==> src/rtl/maf_mul_sched.sv <==
// Issue scheduler for the 24x24 partial-product multiplier array: arbitration, half-op
// packing, LAT-delayed result tags and credit gating. Optional perf counters: MUL_SCHED_PERF_EN.
module maf_mul_sched #(
  parameter int unsigned WIDTH   = 24,
  parameter int unsigned LAT     = 2,
  parameter int unsigned CREDITS = 4
`ifdef MUL_SCHED_PERF_EN
  ,
  parameter int unsigned CNT_W   = 16
`endif
) (
  input  logic                             clk_i,
  input  logic                             rst_i,
  input  logic                             r0_valid_i,
  input  logic                             r0_fp32_i,
  input  logic [WIDTH-1:0]                 r0_a_i,
  input  logic [WIDTH-1:0]                 r0_b_i,
  output logic                             r0_ready_o,
  input  logic                             r1_valid_i,
  input  logic [10:0]                      r1_a_i,
  input  logic [10:0]                      r1_b_i,
  output logic                             r1_ready_o,
  output logic [2:0]                       cont_o,
  output logic [WIDTH-1:0]                 m_a_o,
  output logic [WIDTH-1:0]                 m_b_o,
  output logic                             iss_valid_o,
  input  logic                             ret_ack_i,
  output logic                             tag_valid_o,
  output logic [2:0]                       tag_cont_o,
  output logic                             tag_lo_r1_o,
  output logic [$clog2(CREDITS+1)-1:0]     credits_o,
  output logic                             err_o
`ifdef MUL_SCHED_PERF_EN
  ,
  output logic [CNT_W-1:0]                 perf_issue_o,
  output logic [CNT_W-1:0]                 perf_pair_o
`endif
);

  localparam int unsigned HALF_W = 11;
  localparam int unsigned CRED_W = $clog2(CREDITS+1);
  localparam logic [CRED_W-1:0] CRED_MAX = CRED_W'(CREDITS);

  localparam logic [2:0] CONT_FULL   = 3'b000;
  localparam logic [2:0] CONT_DUAL   = 3'b001;
  localparam logic [2:0] CONT_SINGLE = 3'b010;
  localparam logic [2:0] CONT_IDLE   = 3'b011;

  typedef struct packed {
    logic       vld;
    logic [2:0] cont;
    logic       lo_r1;
  } tag_t;

  logic             prio_q, prio_d;
  logic [2:0]       cont_q, cont_d;
  logic [WIDTH-1:0] m_a_q, m_a_d, m_b_q, m_b_d;
  logic             iss_q, iss_d;
  logic             lo_r1_q, lo_r1_d;
  logic [CRED_W-1:0] cred_q, cred_d;
  logic             err_q, err_d;
  tag_t             tag_q [LAT];

  logic gnt0, gnt1, issue;

  // Lo half in [10:0], hi half in [22:12]; guard bits 11 and 23 stay zero.
  function automatic logic [WIDTH-1:0] pack_halves(input logic [HALF_W-1:0] lo,
                                                   input logic [HALF_W-1:0] hi);
    logic [WIDTH-1:0] w;
    w = '0;
    w[HALF_W-1:0]        = lo;
    w[2*HALF_W:HALF_W+1] = hi;
    return w;
  endfunction

  // Grant: pair r0-half with r1, otherwise prio decides an fp32/r1 conflict.
  always_comb begin
    gnt0  = 1'b0;
    gnt1  = 1'b0;
    if (cred_q != '0) begin
      gnt0 = r0_valid_i & (~r1_valid_i | ~r0_fp32_i | ~prio_q);
      gnt1 = r1_valid_i & (~r0_valid_i | ~r0_fp32_i | prio_q);
    end
    issue = gnt0 | gnt1;
  end

  assign r0_ready_o = gnt0;
  assign r1_ready_o = gnt1;

  // Next issue register contents.
  always_comb begin
    cont_d  = CONT_IDLE;
    iss_d   = 1'b0;
    lo_r1_d = 1'b0;
    m_a_d   = m_a_q;
    m_b_d   = m_b_q;
    prio_d  = prio_q;
    if (gnt0 && gnt1) begin
      cont_d = CONT_DUAL;
      iss_d  = 1'b1;
      m_a_d  = pack_halves(r0_a_i[HALF_W-1:0], r1_a_i);
      m_b_d  = pack_halves(r0_b_i[HALF_W-1:0], r1_b_i);
    end else if (gnt0) begin
      iss_d = 1'b1;
      if (r0_fp32_i) begin
        cont_d = CONT_FULL;
        m_a_d  = r0_a_i;
        m_b_d  = r0_b_i;
      end else begin
        cont_d = CONT_SINGLE;
        m_a_d  = pack_halves(r0_a_i[HALF_W-1:0], '0);
        m_b_d  = pack_halves(r0_b_i[HALF_W-1:0], '0);
      end
      if (r1_valid_i) prio_d = ~prio_q;
    end else if (gnt1) begin
      cont_d  = CONT_SINGLE;
      iss_d   = 1'b1;
      lo_r1_d = 1'b1;
      m_a_d   = pack_halves(r1_a_i, '0);
      m_b_d   = pack_halves(r1_b_i, '0);
      if (r0_valid_i) prio_d = ~prio_q;
    end
  end

  // Credit accounting; a return with nothing outstanding is dropped and flagged.
  always_comb begin
    cred_d = cred_q;
    err_d  = err_q;
    if (ret_ack_i && (cred_q == CRED_MAX)) begin
      err_d = 1'b1;
      if (issue) cred_d = cred_q - CRED_W'(1);
    end else if (issue && !ret_ack_i) begin
      cred_d = cred_q - CRED_W'(1);
    end else if (!issue && ret_ack_i) begin
      cred_d = cred_q + CRED_W'(1);
    end
  end

  always_ff @(posedge clk_i) begin
    if (rst_i) begin
      prio_q  <= 1'b0;
      cont_q  <= CONT_IDLE;
      m_a_q   <= '0;
      m_b_q   <= '0;
      iss_q   <= 1'b0;
      lo_r1_q <= 1'b0;
      cred_q  <= CRED_MAX;
      err_q   <= 1'b0;
    end else begin
      prio_q  <= prio_d;
      cont_q  <= cont_d;
      m_a_q   <= m_a_d;
      m_b_q   <= m_b_d;
      iss_q   <= iss_d;
      lo_r1_q <= lo_r1_d;
      cred_q  <= cred_d;
      err_q   <= err_d;
    end
  end

  // Tag delay line aligned with the array result.
  always_ff @(posedge clk_i) begin
    if (rst_i) begin
      for (int unsigned i = 0; i < LAT; i++) tag_q[i] <= '0;
    end else begin
      tag_q[0] <= {iss_q, cont_q, lo_r1_q};
      for (int unsigned i = 1; i < LAT; i++) tag_q[i] <= tag_q[i-1];
    end
  end

  assign cont_o      = cont_q;
  assign m_a_o       = m_a_q;
  assign m_b_o       = m_b_q;
  assign iss_valid_o = iss_q;
  assign tag_valid_o = tag_q[LAT-1].vld;
  assign tag_cont_o  = tag_q[LAT-1].cont;
  assign tag_lo_r1_o = tag_q[LAT-1].lo_r1;
  assign credits_o   = cred_q;
  assign err_o       = err_q;

`ifdef MUL_SCHED_PERF_EN
  logic [CNT_W-1:0] perf_issue_q, perf_pair_q;

  // Saturating issue / paired-issue counters.
  always_ff @(posedge clk_i) begin
    if (rst_i) begin
      perf_issue_q <= '0;
      perf_pair_q  <= '0;
    end else begin
      if (issue && (perf_issue_q != '1)) perf_issue_q <= perf_issue_q + CNT_W'(1);
      if (gnt0 && gnt1 && (perf_pair_q != '1)) perf_pair_q <= perf_pair_q + CNT_W'(1);
    end
  end

  assign perf_issue_o = perf_issue_q;
  assign perf_pair_o  = perf_pair_q;
`endif

endmodule
==> config.mk <==
export PLATFORM = ihp-sg13g2
export DESIGN_NAME = maf_mul_sched
export DESIGN_NICKNAME = d
export VERILOG_FILES = /design/src/rtl/maf_mul_sched.sv
export SDC_FILE = /design/constraint.sdc
export NUM_CORES = 1
export LEC_CHECK = 0
export CAP_MARGIN = 40
export CORE_MARGIN = 20
export CORE_UTILIZATION = 35
export DETAILED_ROUTE_END_ITERATION = 7
export DONT_BUFFER_PORTS = 1
export GPL_TIMING_DRIVEN = 0
export PLACE_DENSITY = 0.61
export RECOVER_POWER = 50
export SYNTH_ARGS = -nofsm -noshare
export SYNTH_HDL_FRONTEND = slang
export SYNTH_SLANG_ARGS = --single-unit
==> constraint.sdc <==
create_clock -name clk_i -period 1.8 [get_ports clk_i]
set_clock_uncertainty 0.1 [all_clocks]
set_input_delay 0.09 -clock clk_i [delete_from_list [all_inputs] [get_ports clk_i]]
set_output_delay 0.09 -clock clk_i [all_outputs]
set_load 0.05 [all_outputs]
==> ihp-sg13g2_excerpts/config.mk <==
# From ihp-sg13g2/config.mk (excerpt)
# A value set with ?= is a default, which the design's own settings replace.
export DONT_USE_CELLS += \
sg13g2_lgcp_1 \
sg13g2_sighold \
sg13g2_slgcp_1 \
sg13g2_dfrbp_2
export CORE_MARGIN ?= 17.5
export PLACE_DENSITY ?= 0.65
export MIN_ROUTING_LAYER    ?= Metal2
export MAX_ROUTING_LAYER    ?= Metal5
==> ihp-sg13g2_excerpts/tech.lef <==
# From ihp-sg13g2/lef/sg13g2_tech.lef (excerpt)
LAYER Metal1
  TYPE ROUTING ;
  DIRECTION HORIZONTAL ;
  PITCH 0.42 ;
  WIDTH 0.16 ;
END Metal1
LAYER Metal2
  TYPE ROUTING ;
  DIRECTION VERTICAL ;
  PITCH 0.48 ;
  WIDTH 0.20 ;
END Metal2
LAYER Metal3
  TYPE ROUTING ;
  DIRECTION HORIZONTAL ;
  PITCH 0.42 ;
  WIDTH 0.20 ;
END Metal3
LAYER Metal4
  TYPE ROUTING ;
  DIRECTION VERTICAL ;
  PITCH 0.48 ;
  WIDTH 0.20 ;
END Metal4
LAYER Metal5
  TYPE ROUTING ;
  DIRECTION HORIZONTAL ;
  PITCH 0.42 ;
  WIDTH 0.20 ;
END Metal5
# From ihp-sg13g2/lef/sg13g2_stdcell.lef (excerpt)
SITE CoreSite
  CLASS CORE ;
  SIZE 0.48 BY 3.78 ;
END CoreSite
==> ihp-sg13g2_excerpts/setRC.tcl <==
# From ihp-sg13g2/setRC.tcl (excerpt)
# Resistance in kohm and capacitance in pF, per um of wire. Final timing uses extracted values instead.
set_layer_rc -layer Metal2 -resistance 2.53519E-03 -capacitance 1.69121E-04
set_layer_rc -layer Metal3 -resistance 1.54329E-03 -capacitance 1.82832E-04
set_layer_rc -layer Metal4 -resistance 6.31424E-04 -capacitance 1.66454E-04
set_layer_rc -layer Metal5 -resistance 6.84051E-04 -capacitance 8.57431E-05
set_wire_rc -signal -resistance 2.07259E-03 -capacitance 1.73072E-04
set_wire_rc -clock -resistance 2.48603E-03 -capacitance 1.44812E-04
==> ihp-sg13g2_excerpts/cells.lib <==
/* Excerpt of the cell library that the flow read, with its values unchanged. It holds, for a
   selection of cell families, the type with the most total area after synthesis of the first run.
   Some cells of the worst setup path after synthesis of the first run are included. Delay tables
   are given for some arcs of that path, cut to the rows and columns near its slews and loads. Of an
   arc's conditions, only those that set its delay on the path are kept. Everything else is left
   out. */
/* ihp-sg13g2/lib/sg13g2_stdcell_typ_1p20V_25C.lib */
library (sg13g2_stdcell_typ_1p20V_25C) {
  delay_model : table_lookup;
  capacitive_load_unit (1,pf);
  leakage_power_unit : "1pW";
  time_unit : "1ns";
  voltage_unit : "1V";
  nom_temperature : 25;
  nom_voltage : 1.2;
  operating_conditions (sg13g2_stdcell_typ_1p20V_25C) {
    process : 1;
    temperature : 25;
    voltage : 1.2;
  }
  lu_table_template (TIMING_DELAY_7x7ds1) {
    variable_1 : input_net_transition;
    variable_2 : total_output_net_capacitance;
  }
  cell (sg13g2_a221oi_1) {
    area : 14.5152;
    cell_leakage_power : 157.856;
    pin (Y) {
      direction : "output";
      function : "!((A1*A2)+(B1*B2)+C1)";
      timing () {
        related_pin : "C1";
        timing_sense : negative_unate;
        timing_type : combinational;
        when : "(!A1 * !A2 * B1 * !B2)";
        cell_fall (TIMING_DELAY_7x7ds1) {
          index_1 ("0.0186, 0.0966");
          index_2 ("0.001, 0.0234, 0.039");
          values ( \
            "0.0251661, 0.0766591, 0.111326", \
            "0.0502462, 0.123242, 0.160686" \
          );
        }
      }
    }
    pin (A1) {
      direction : "input";
      capacitance : 0.00296655;
    }
    pin (A2) {
      direction : "input";
      capacitance : 0.00300247;
    }
    pin (B1) {
      direction : "input";
      capacitance : 0.00292453;
    }
    pin (B2) {
      direction : "input";
      capacitance : 0.00302059;
    }
    pin (C1) {
      direction : "input";
      capacitance : 0.0028559;
    }
  }
  cell (sg13g2_and2_1) {
    area : 9.072;
    cell_leakage_power : 137.61;
    pin (X) {
      direction : "output";
      function : "(A*B)";
    }
    pin (A) {
      direction : "input";
      capacitance : 0.00254256;
    }
    pin (B) {
      direction : "input";
      capacitance : 0.00253612;
    }
  }
  cell (sg13g2_buf_8) {
    area : 23.5872;
    cell_leakage_power : 692.69;
    pin (X) {
      direction : "output";
      function : "A";
      timing () {
        related_pin : "A";
        timing_sense : positive_unate;
        timing_type : combinational;
        cell_rise (TIMING_DELAY_7x7ds1) {
          index_1 ("0.0186, 0.0966, 0.174, 0.3294");
          index_2 ("0.001, 0.1872");
          values ( \
            "0.0558704, 0.128711", \
            "0.0936785, 0.167695", \
            "0.118276, 0.194256", \
            "0.153844, 0.234287" \
          );
        }
      }
    }
    pin (A) {
      direction : "input";
      capacitance : 0.00856578;
    }
  }
  cell (sg13g2_dfrbpq_1) {
    area : 48.9888;
    cell_leakage_power : 510.516;
    pin (Q) {
      direction : "output";
      function : "IQ";
      timing () {
        related_pin : "CLK";
        timing_sense : non_unate;
        timing_type : rising_edge;
        cell_rise (TIMING_DELAY_7x7ds1) {
          index_1 ("0.0186, 0.0966");
          index_2 ("0.0234, 0.039, 0.0648");
          values ( \
            "0.221556, 0.264872, 0.336742", \
            "0.259702, 0.303134, 0.374646" \
          );
        }
      }
    }
    pin (CLK) {
      direction : "input";
      capacitance : 0.00276968;
    }
    pin (D) {
      direction : "input";
      capacitance : 0.00141962;
    }
    pin (RESET_B) {
      direction : "input";
      capacitance : 0.00508666;
    }
    ff (IQ,IQN) {
      clear : "RESET_B'";
      clocked_on : "CLK";
      next_state : "D";
    }
  }
  cell (sg13g2_inv_4) {
    area : 10.8864;
    pin (Y) {
      direction : "output";
      function : "!(A)";
      timing () {
        related_pin : "A";
        timing_sense : negative_unate;
        timing_type : combinational;
        cell_rise (TIMING_DELAY_7x7ds1) {
          index_1 ("0.0186, 0.0966");
          index_2 ("0.001, 0.0936");
          values ( \
            "0.01671, 0.0844096", \
            "0.031066, 0.126824" \
          );
        }
      }
    }
    pin (A) {
      direction : "input";
      capacitance : 0.0112211;
    }
  }
  cell (sg13g2_nor3_1) {
    area : 9.072;
    cell_leakage_power : 95.0841;
    pin (Y) {
      direction : "output";
      function : "!(A+B+C)";
      timing () {
        related_pin : "B";
        timing_sense : negative_unate;
        timing_type : combinational;
        cell_rise (TIMING_DELAY_7x7ds1) {
          index_1 ("0.0966, 0.174, 0.3294");
          index_2 ("0.001, 0.0234, 0.039");
          values ( \
            "0.0964829, 0.298894, 0.436026", \
            "0.112423, 0.325133, 0.462346", \
            "0.133441, 0.375226, 0.51581" \
          );
        }
      }
    }
    pin (A) {
      direction : "input";
      capacitance : 0.00301098;
    }
    pin (B) {
      direction : "input";
      capacitance : 0.00302226;
    }
    pin (C) {
      direction : "input";
      capacitance : 0.00289876;
    }
  }
}
-- The excerpt's cells in the synthesized netlist of the first run
- cells by type (cell type ; number ; total area (µm²)):
    dfrbpq_1 ; 65 ; 3184.3
    a221oi_1 ; 44 ; 638.7
    nor3_1 ; 49 ; 444.5
    buf_8 ; 10 ; 235.9
    and2_1 ; 23 ; 208.7
    inv_4 ; 1 ; 10.9
    other types (26) ; 132 ; 1206.4
    total ; 324 ; 5929.3

-- Slew, load and delay along the worst setup path after synthesis of the first run
OpenSTA, ideal clock, no wires.
- kind: flip-flop to flip-flop
- clock arrival at the launching flip-flop: 0.0000 ns
- arcs (cell type ; pins ; edge in and out ; input slew (ns) ; load capacitance (pF) ; arc delay (ns)):
    dfrbpq_1 ; CLK -> Q ; rise -> rise ; 0.0000 ; 0.0587 ; 0.3107
    buf_8 ; A -> X ; rise -> rise ; 0.2446 ; 0.0304 ; 0.1468
    or3_1 ; A -> X ; rise -> rise ; 0.0388 ; 0.0087 ; 0.0984
    buf_8 ; A -> X ; rise -> rise ; 0.0546 ; 0.0215 ; 0.0814
    nand3_1 ; B -> Y ; rise -> fall ; 0.0259 ; 0.0026 ; 0.0653
    buf_2 ; A -> X ; fall -> fall ; 0.0473 ; 0.0247 ; 0.1065
    inv_4 ; A -> Y ; fall -> rise ; 0.0506 ; 0.0194 ; 0.0384
    buf_4 ; A -> X ; rise -> rise ; 0.0328 ; 0.0765 ; 0.1403
    a221oi_1 ; C1 -> Y ; rise -> fall ; 0.0909 ; 0.0030 ; 0.0549
    nor3_1 ; B -> Y ; fall -> rise ; 0.1026 ; 0.0014 ; 0.1014
- data arrival time: 1.1441 ns
- required time: 1.5692 ns
- setup slack: 0.4251 ns

==> summary.md, run 1 <==
| Metric | Value |
|---|---|
| N_taps | 0 |
| Initial DRC Count | 189 |
| Xor/xnor share of the synthesized area | 0.4896% |
| Syn Area/Cell | 18.30 µm² |
| Routed Wire Length | 18.06 mm |
| Max-cap viol count | 0 |
| Cell area power density | 509.3 nW/µm² |
| CTS Sinks | 65 |
| CP startpoint kind | flop |
| Port Buf Inserts | 0 |
| Final worst-path cycle share | 95.48% |
| Netlist cell types | 32 |
| GPL Wtd Cong | 0.5835 |
| CP endpoint kind | primary output |
| Die X | 170.2 µm |
| Mux cell area share after synthesis | 0.6120% |
| Post-synthesis compound-gate area fraction | 12.85% |
| Die height | 170.2 µm |
| Kind of critical path | reg2out |
| Path category of the worst min-delay check | in2reg |
| Cell mode on critical path | buf_8 |
| VDD IR-drop max | 3470 µV |
| Area Growth Syn to Fin | 44.06% |
| Via-to-Cell Ratio | 5.834 |
| CTS H-Tree Depth | 4 |
| Min cycle time layout | 1719 ps |
| Gate Count Post-Synth | 324 |
| Initial antenna violation count | 0 |
| Sum of negative setup slack | 0 ps |
| Root Driver | buf_4 |
| First-pass GRT wire length | 26.32 mm |
| Most used flip-flop cell after synthesis | dfrbpq_1 |
| Placed Cells | 419 |
| Pre-CTS setup slack | -263.8 ps |
| Share of layout cells above drive strength 1 | 10.82% |
| Reg clk slew, reported paths | 30 ps |
| Simple-gate portion of the synthesized area | 23.01% |
| Maximum number of pins on one net before global-route repair | 17 |
| Worst Setup Slack, final | 81.33 ps |
| Worst path cell trace | buf_8 > buf_4 > or3_1 > buf_8 > nand3_1 > buf_4 > buf_8 > buf_2 > inv_4 |
| Initial Util | 36.68% |
| Drt wl/cell | 33.69 µm |
| Worst-Skew Late Latency | 330 ps |
| CORE AREA | 16170 µm² |
| Num CTS Buffers | 17 |
| GRT Overall Usage | 8.576% |
| ANT cells | 0 |
| WP data arrival | 1530 ps |
| Register area share after synthesis | 53.70% |
| Post-DP HPWL | 13.24 mm |
| Post-CTS setup buffers | 0 |
| Max-fanout violation count | 1 |
| Maximum clock path buffer count | 2 |
| Post-route insts no fill | 536 |
| Outcome | complete, but fails checks |
| Number of cell rows | 33 |
| WP data required | 1610 ps |
| First-pass detailed-route iteration total | 4 |
| WP buf/inv | 7 |
| CP Max Fanout | 8 |
| Number of global-route vias before repair | 3318 |
| Leakage power | 539.2 nW |
| Pins Over Slew Limit | 0 |
| Number of top-level pins | 139 |
| Crit path largest cell delay | 250 ps |
| Final setup viols | 0 |
| Yosys warning total | 1 |
| Fmax | 581.8 MHz |
| CTS tree | built |
| DIE AREA | 28950 µm² |
| Seq cells post-synth | 65 |
| Nets@finish | 599 |
| Final ANT Viol Nets | 0 |
| Cell family with most CP delay | buffers and inverters |
| Post-Syn Area | 5929 µm² |
| Tightest Pin Transition | 281.1 ps |
| RSZ-0062 raised after global routing | no |
| Largest family of logic cells by synthesized area | simple AND/OR/NAND/NOR gates |
| Crit path max-delay cell type | dfrbpq_2 |
| Max-Slew Margin vs Limit | 88.79% |
| Gr ovfl total | 0 |
| Vias after detailed routing | 3127 |
| DRC violations left | 0 |
| Failing checks | fanout limit |
| Final Hold Vio Count | 0 |
[tightest hold or removal path, cell delays in order]
cell and delay (ps):
and4_1 80, buf_8 100, a221oi_1 110, nor3_1 40
[final timing paths]
| check | from | endpoint | slack, ps | cells past startpoint |
|---|---|---|---|---|
| worst max-delay path | credits_o[0]$_SDFFE_PP0P_ | r1_ready_o | 80 | 9 |
| worst min-delay path | r0_fp32_i | m_a_o[12]$_SDFFE_PP0P_ | 7 | 4 |
| worst max register to register | credits_o[0]$_SDFFE_PP0P_ | m_a_o[8]$_SDFFE_PP0P_ | 90 | 9 |
| worst min register to register | tag_q[0][2]$_SDFF_PP0_ | tag_q[0][7]$_SDFF_PP0_ | 160 | 1 |
[state kept, by name, indices dropped and copies added (netlist names)]
| register | count |
|---|---|
| cont_o | 2 |
| credits_o | 3 |
| err_o | 1 |
| iss_valid_o | 1 |
| lo_r1_q | 1 |
| m_a_o | 24 |
| m_b_o | 24 |
| prio_q | 1 |
| tag_q | 8 |
[cells in the final DEF, fill, tap and decap left out, types with 2 or more instances in the layout]
| cell | instances |
|---|---|
| inv_1 | 16 |
| nor2_1 | 49 |
| mux2_1 | 2 |
| and2_1 | 23 |
| o21ai_1 | 2 |
| a221oi_1 | 44 |
| buf_8 | 27 |
| tiehi | 65 |
| a22oi_1 | 4 |
| buf_1 | 35 |
| nand2b_1 | 2 |
| buf_2 | 14 |
| a21oi_1 | 4 |
| inv_4 | 2 |
| a21o_1 | 2 |
| dfrbpq_1 | 62 |
| nand3b_1 | 2 |
| nor3_2 | 2 |
| dfrbpq_2 | 3 |
| nor3_1 | 49 |
| or3_1 | 4 |
| dlygate4sd3_1 | 84 |
| nand3_1 | 7 |
| nand2_1 | 4 |
| buf_4 | 8 |
| or2_1 | 2 |
| tielo | 2 |
| nor2b_1 | 9 |
[kinds of logic after synthesis]
family                    count (synthesis)
DFF                                      65
and+or+nand+nor                         156
muxes                                     2
other                                     2
AOI/OAI and AO/OA                        56
buffers and inverters                    41
xor gates and xnor gates                  2
[final cells by class]
cell class                      count  area [µm²]
Clock buffer                       17       391.9
Multi-Input combinational cell    216        2192
Timing Repair Buffer              115        1657
Fill cell                         912        7624
Tie cell                           67       486.3
Inverter                            3       27.22
Buffer                             38       517.1
Sequential cell                    65        3190
Clock inverter                     15       81.65
[synth_stat cells (all sizes together), types with 3 or more instances]
master   n  area, µm²
a21oi    4      36.29
inv      3      21.77
a221oi  44      638.7
nor2    50      366.5
or3      4      50.80
nand3    7      63.50
nand2    4      29.03
buf     38      517.1
dfrbpq  65       3184
nor2b    9      81.65
and2    23      208.7
nor3    51      477.2
a22oi    4      43.39
[power by group]
group          internal, mW  total, mW  switching [mW]
combinational         0.358      0.713           0.355
clock                 0.695       1.15           0.451
sequential             2.16       2.49           0.332
total                  3.21       4.35            1.14
[routing by layer]
layer	global-route usage (%)	vias up	routed length, µm	share of wire, %
Metal1	-	1569	-	-
Metal2	21.40	1478	9353	52
Metal3	13.51	80	8196	45
Metal4	0.3656	0	510	2.8
Metal5	0	-	0	0
[repair_timing]
action	4_1_cts	5_1_grt
hold buffers	82	6
endpoints found under the hold margin	54	3
gates resized for setup	12	11
setup endpoints to repair	37	26
pin swaps	0	3
[per-stage QoR]
stage               util (%)  cell area (µm²)  power, mW  hold WS [ps]
floorplan                  -             6401      2.870         107.5
global placement       39.60             6401      3.008         111.2
detailed placement     40.94             6619      3.061         111.9
CTS                    52.37             8466      4.355        0.3499
global route           52.84             8542      4.520         2.019
finish                 52.84             8542      4.350         7.410
Power figures use the tool's default switching activity.
==> run 2: changes to the inputs <==
REMOVE_ABC_BUFFERS = 1   (was default)
==> run 2 against run 1 <==
The flow still finishes with violations (fanout limit). Maximum frequency up 4.1%. Cell count down 4.5%. Core utilization decreased by 1.6 points. Critical endpoint is now m_b_o[6]$_SDFFE_PP0P_. Largest cell class unchanged.
==> summary.md, run 2 (same netlist as run 1, synthesis figures left out) <==
| Metric | Value |
|---|---|
| Outcome | complete, but fails checks (unchanged) |
| Failing checks | fanout limit (unchanged) |
| Final ANT Viol Nets | 0 (unchanged) |
| WP data arrival | 1740 ps (was 1530 ps) |
| N_taps | 0 (unchanged) |
| Path category of the worst min-delay check | in2reg (unchanged) |
| ANT cells | 0 (unchanged) |
| Post-route insts no fill | 512 (was 536) |
| Hold WS | 69.53 ps (was 7.410 ps) |
| Hold Crit Depth | 4 (unchanged) |
| Num CTS Buffers | 17 (unchanged) |
| Crit path largest cell delay | 280 ps (was 250 ps) |
| Maximum clock path buffer count | 2 (unchanged) |
| Max-cap viol count | 0 (unchanged) |
| Nets@finish | 575 (was 599) |
| CTS Sinks | 65 (unchanged) |
| Number of global-route vias before repair | 2842 (was 3318) |
| Min cycle time layout | 1652 ps (was 1719 ps) |
| Most common cell after layout, fill and taps aside | dlygate4sd3_1 (unchanged) |
| Worst path cell trace | buf_8 > or3_1 > buf_2 > nand3_1 > buf_4 > inv_4 > buf_8 > buf_8 > buf_4 > a221oi_1 > nor3_1 (was buf_8 > buf_4 > or3_1 > buf_8 > nand3_1 > buf_4 > buf_8 > buf_2 > inv_4) |
| Pins Over Slew Limit | 0 (unchanged) |
| VDD IR-drop max | 6697 µV (was 3470 µV) |
| Kind of critical path | reg2reg (was reg2out) |
| Gr ovfl total | 0 (unchanged) |
| R2R cell count | 11 (was 9) |
| P_int | 3.180 mW (was 3.212 mW) |
| CTS tree | built (unchanged) |
| CP endpoint kind | flop (was primary output) |
| Number of top-level pins | 139 (unchanged) |
| WL Metal4 | 430 µm (was 510 µm) |
| Vias after detailed routing | 3040 (was 3127) |
| Maximum number of pins on one net before global-route repair | 66 (was 17) |
| Final Hold Vio Count | 0 (unchanged) |
| Worst-Skew Late Latency | 330 ps (about the same) |
| GRT Overall Usage | 7.757% (was 8.576%) |
| Final worst-path cycle share | 91.76% (was 95.48%) |
| Placed Cells | 391 (was 419) |
| Area Growth Syn to Fin | 39.60% (was 44.06%) |
| Metal3 wire length | 7.963 mm (was 8.196 mm) |
| RSZ-0062 raised after global routing | no (unchanged) |
| Number of cell rows | 33 (unchanged) |
| Max-fanout violation count | 2 (was 1) |
| Initial antenna violation count | 0 (unchanged) |
| Switch share | 26.23% (was 26.15%) |
| Port Buf Inserts | 0 (unchanged) |
| Die height | 170.2 µm (unchanged) |
| CTS H-Tree Depth | 4 (unchanged) |
| Leakage power | 557.7 nW (was 539.2 nW) |
| Initial Util | 36.68% (unchanged) |
| Drt wl/cell | 34.60 µm (was 33.69 µm) |
| Root Driver | buf_4 (unchanged) |
| DIE AREA | 28950 µm² (unchanged) |
| Sw Pwr | 1.131 mW (was 1.138 mW) |
| Initial DRC Count | 171 (was 189) |
| First-pass GRT wire length | 23.67 mm (was 26.32 mm) |
| Share of layout cells above drive strength 1 | 8.008% (was 10.82%) |
| Crit path max-delay cell type | dfrbpq_2 (unchanged) |
| Max-Slew Margin vs Limit | 89.03% (was 88.79%) |
| CP Max Fanout | 8 (unchanged) |
| Die X | 170.2 µm (unchanged) |
| Final setup viols | 0 (unchanged) |
| First-pass detailed-route iteration total | 4 (unchanged) |
| CORE AREA | 16170 µm² (unchanged) |
| DRC violations left | 0 (unchanged) |
| Fmax | 605.5 MHz (was 581.8 MHz) |
| Reg clk slew, reported paths | 30 ps (about the same) |
| Cell area power density | 520.8 nW/µm² (was 509.3 nW/µm²) |
| Gate power share | 15.6% (was 16.4%) |
| Worst Setup Slack, final | 148.4 ps (was 81.33 ps) |
| Cell mode on critical path | buf_8 (unchanged) |
| Most frequent cells in the layout | dlygate4sd3_1 (90), tiehi (65), dfrbpq_1 (63), nor2_1 (49), nor3_1 (48) (was dlygate4sd3_1 (84), tiehi (65), dfrbpq_1 (62), nor2_1 (49), nor3_1 (49)) |
| Via-to-Cell Ratio | 5.938 (was 5.834) |
| Flop pwr share | 57.7% (was 57.3%) |
| Post-DP HPWL | 12.72 mm (was 13.24 mm) |
| Pre-CTS setup slack | -973.0 ps (was -263.8 ps) |
| WP data required | 1890 ps (was 1610 ps) |
| Tightest Pin Transition | 274.9 ps (was 281.1 ps) |
| Wl on Metal2 | 9.322 mm (was 9.353 mm) |
| Clk network pwr share | 26.7% (was 26.3%) |
| GPL Wtd Cong | 0.5605 (was 0.5835) |
| Routed Wire Length | 17.72 mm (was 18.06 mm) |
| CP startpoint kind | flop (unchanged) |
==> run 2: changes by cell type in the layout (fill, tap and decap cells not counted), sizes merged <==
cell and delta:
dlygate4sd2 -1, buf -29, dlygate4sd3 +6
==> run 2: final cells by class <==
type,count,area [µm²]
clock buffer,17,391.9
clock inverter,15,81.65
multi-input combinational,216,2199
inverter,3,27.22
tie,67,486.3
sequential,65,3188
timing repair buffer,129,1903
fill,894,7889
==> run 2: repair_timing <==
action,4_1_cts,5_1_grt
resized for setup,29,4
cloned,0,0
hold endpoints to repair,65,50
pin swaps,0,1
hold buffers,20,71
endpoints found under the setup margin,51,40
setup buffers,0,1
==> run 2: final timing paths <==
check                       startpoint  slack, ps                endpoint
max          credits_o[1]$_SDFFE_PP0P_        150   m_b_o[6]$_SDFFE_PP0P_
min                         r1_valid_i         70   m_b_o[3]$_SDFFE_PP0P_
max reg2reg  credits_o[1]$_SDFFE_PP0P_        150   m_b_o[6]$_SDFFE_PP0P_
min reg2reg     m_b_o[21]$_SDFFE_PP0P_        360  m_b_o[21]$_SDFFE_PP0P_
==> run 2: critical path: cells and delay by family (launching register included) <==
kind                   cells  cell delay [ps]
AND/OR/NAND/NOR            3              340
buffers and inverters      7              740
flip-flops                 1              280
AO/OA/AOI/OAI              1               50
==> run 2: through the flow <==
stage | instance area [µm²] | TNS (ps) | total power, mW | util [%]
finish | 8277 | 0 | 4.311 | 51.20
global route | 8277 | 0 | 4.476 | 51.20
CTS | 7062 | 0 | 4.205 | 43.68
detailed placement | 6174 | -23280 | 2.979 | 38.19
global placement | 5884 | -44030 | 2.902 | 36.40
floorplan | 5884 | -6995 | 2.770 | -
==> run 2: layer usage <==
layer | share of wire [%] | vias up | global-route usage, %
Metal1 | - | 1524 | -
Metal2 | 53 | 1438 | 19.03
Metal3 | 45 | 78 | 12.72
Metal4 | 2.4 | 0 | 0
Metal5 | 0 | - | 0
==> run 2: power groups by stage <==
stage,Clock (mW),Combinational (mW),Sequential (mW)
3_5_place_dp,0,0.473,2.51
6_report,1.15,0.672,2.49
3_3_place_gp,0,0.385,2.52
2_1_floorplan,0,0.296,2.47
4_1_cts,1.17,0.543,2.49
5_1_grt,1.23,0.743,2.50
==> run 3: changes to the inputs <==
SETUP_SLACK_MARGIN = 0.2   (was default)
==> run 3 against run 2 <==
The flow still finishes with violations (fanout limit). Sequential share of layout area shrank 1.6 points. Total power is 2.3% higher. Via count rose by 1.4%. Combinational power up 15%. Register-to-register slack better by 80 ps. Largest cell class unchanged. Largest power group unchanged.
==> summary.md, run 3 (same netlist as run 1, synthesis figures left out) <==
| Metric | Value |
|---|---|
| Initial Util | 36.68% (unchanged) |
| Max-Slew Margin vs Limit | 89.33% (was 89.03%) |
| First-pass GRT wire length | 23.85 mm (was 23.67 mm) |
| Final setup viols | 0 (unchanged) |
| Maximum number of pins on one net before global-route repair | 66 (unchanged) |
| Path category of the worst min-delay check | in2reg (unchanged) |
| Switch share | 26.21% (was 26.23%) |
| GRT Overall Usage | 7.840% (was 7.757%) |
| Gr ovfl total | 0 (unchanged) |
| CP Max Fanout | 8 (unchanged) |
| VDD IR-drop max | 6677 µV (was 6697 µV) |
| Number of top-level pins | 139 (unchanged) |
| Die X | 170.2 µm (unchanged) |
| DIE AREA | 28950 µm² (unchanged) |
| Port Buf Inserts | 0 (unchanged) |
| Clk network pwr share | 26.2% (was 26.7%) |
| ANT cells | 0 (unchanged) |
| CTS tree | built (unchanged) |
| Vias after detailed routing | 3083 (was 3040) |
| Number of global-route vias before repair | 2872 (was 2842) |
| Flop pwr share | 56.4% (was 57.7%) |
| Hold WS | 38.10 ps (was 69.53 ps) |
| Wl on Metal2 | 9.724 mm (was 9.322 mm) |
| Die height | 170.2 µm (unchanged) |
| Post-route insts no fill | 524 (was 512) |
| Final ANT Viol Nets | 0 (unchanged) |
| DRC violations left | 0 (unchanged) |
| CP startpoint kind | flop (unchanged) |
| Root Driver | buf_4 (unchanged) |
| Drt wl/cell | 34.52 µm (was 34.60 µm) |
| GPL Wtd Cong | 0.5605 (unchanged) |
| Post-DP HPWL | 12.72 mm (unchanged) |
| First-pass detailed-route iteration total | 4 (unchanged) |
| Nets@finish | 587 (was 575) |
| RSZ-0062 raised after global routing | yes (was no) |
| Num CTS Buffers | 17 (unchanged) |
| WP data required | 1910 ps (was 1890 ps) |
| Gate power share | 17.4% (was 15.6%) |
| Tightest Pin Transition | 267.5 ps (was 274.9 ps) |
| Final Hold Vio Count | 0 (unchanged) |
| Outcome | complete, but fails checks (unchanged) |
| Placed Cells | 391 (unchanged) |
| Fmax | 634.9 MHz (was 605.5 MHz) |
| Initial antenna violation count | 0 (unchanged) |
| Number of cell rows | 33 (unchanged) |
| Worst-Skew Late Latency | 330 ps (about the same) |
| Max-fanout violation count | 2 (unchanged) |
| CTS H-Tree Depth | 4 (unchanged) |
| Sw Pwr | 1.156 mW (was 1.131 mW) |
| Kind of critical path | reg2reg (unchanged) |
| Most common cell after layout, fill and taps aside | dlygate4sd3_1 (unchanged) |
| Most frequent cells in the layout | dlygate4sd3_1 (87), tiehi (65), dfrbpq_1 (63), nor2_1 (49), nor3_1 (48) (was dlygate4sd3_1 (90), tiehi (65), dfrbpq_1 (63), nor2_1 (49), nor3_1 (48)) |
| Min cycle time layout | 1575 ps (was 1652 ps) |
| Leakage power | 546.7 nW (was 557.7 nW) |
| Maximum clock path buffer count | 2 (unchanged) |
| Via-to-Cell Ratio | 5.884 (was 5.938) |
| CP endpoint kind | flop (unchanged) |
| Reg clk slew, reported paths | 30 ps (about the same) |
| Cell area power density | 510.9 nW/µm² (was 520.8 nW/µm²) |
| Metal3 wire length | 8.004 mm (was 7.963 mm) |
| WP data arrival | 1680 ps (was 1740 ps) |
| Fillcell total | 858 (was 894) |
| WL Metal4 | 360 µm (was 430 µm) |
| Initial DRC Count | 201 (was 171) |
| Routed Wire Length | 18.09 mm (was 17.72 mm) |
| P_int | 3.254 mW (was 3.180 mW) |
| Pins Over Slew Limit | 0 (unchanged) |
| N_taps | 0 (unchanged) |
| Max-cap viol count | 0 (unchanged) |
| CORE AREA | 16170 µm² (unchanged) |
| Final worst-path cycle share | 87.51% (was 91.76%) |
| Failing checks | fanout limit (unchanged) |
| Share of layout cells above drive strength 1 | 11.64% (was 8.008%) |
| Area Growth Syn to Fin | 45.59% (was 39.60%) |
| CTS Sinks | 65 (unchanged) |
[run 3: cell count changes in the layout (fill, tap and decap cells not counted)]
cell	change
buf_1	-5
buf_8	+4
buf_2	+10
buf_16	+5
inv_8	+2
dlygate4sd3_1	-3
inv_4	-2
buf_4	+1
[run 3: power by group through the flow]
stage	clock network (mW)	registers (mW)	logic, mW
floorplan	0	2.47	0.296
global placement	0	2.52	0.385
detailed placement	0	2.51	0.473
CTS	1.17	2.49	0.594
global route	1.23	2.50	0.838
finish	1.16	2.49	0.770
[run 3: layer usage]
metal	part of all wire, %	GRT usage, %	vias up
Metal5	0	0	-
Metal4	2.0	0	0
Metal3	44	12.90	75
Metal2	54	19.17	1460
Metal1	-	-	1548
[run 3: worst paths after layout]
check | from | endpoint | slack (ps) | cells past startpoint
max | credits_o[1]$_SDFFE_PP0P_ | m_b_o[6]$_SDFFE_PP0P_ | 220 | 13
min | r0_valid_i | m_b_o[0]$_SDFFE_PP0P_ | 40 | 6
max reg2reg | credits_o[1]$_SDFFE_PP0P_ | m_b_o[6]$_SDFFE_PP0P_ | 220 | 13
min reg2reg | m_b_o[21]$_SDFFE_PP0P_ | m_b_o[21]$_SDFFE_PP0P_ | 360 | 2
[run 3: per-stage QoR]
stage	power [mW]	util, %	area [µm²]	setup WS (ps)	TNS, ps
2_1_floorplan	2.770	-	5884	-298.0	-6995
3_3_place_gp	2.902	36.40	5884	-1333	-44030
3_5_place_dp	2.979	38.19	6174	-973.0	-23280
4_1_cts	4.258	44.65	7218	171.4	0
5_1_grt	4.571	53.40	8633	134.1	0
6_report	4.410	53.40	8633	224.9	0
[run 3: timing repair]
item	CTS	global route
resized for setup	52	18
hold endpoints to repair	65	52
endpoints found under the setup margin	53	44
setup buffers	4	8
pin swaps	9	16
hold buffers	18	71
[run 3: layout make-up]
class | instances | area, µm² | area share (%)
multi-input combinational | 216 | 2199 | 25.47
tie | 67 | 486.3 | 5.633
inverter | 3 | 41.73 | 0.4834
clock buffer | 17 | 391.9 | 4.540
sequential | 65 | 3188 | 36.93
timing repair buffer | 141 | 2244 | 26.00
clock inverter | 15 | 81.65 | 0.9458
[run 3: critical path, stage by stage (launching register included)]
cell      delay [ps]
dfrbpq_2         260
buf_8            110
or3_1            150
buf_2            100
buf_8             80
nand3_1           30
buf_2             90
buf_8             80
inv_8             30
buf_16            80
buf_16            80
buf_16            70
a221oi_1         100
nor3_1            70
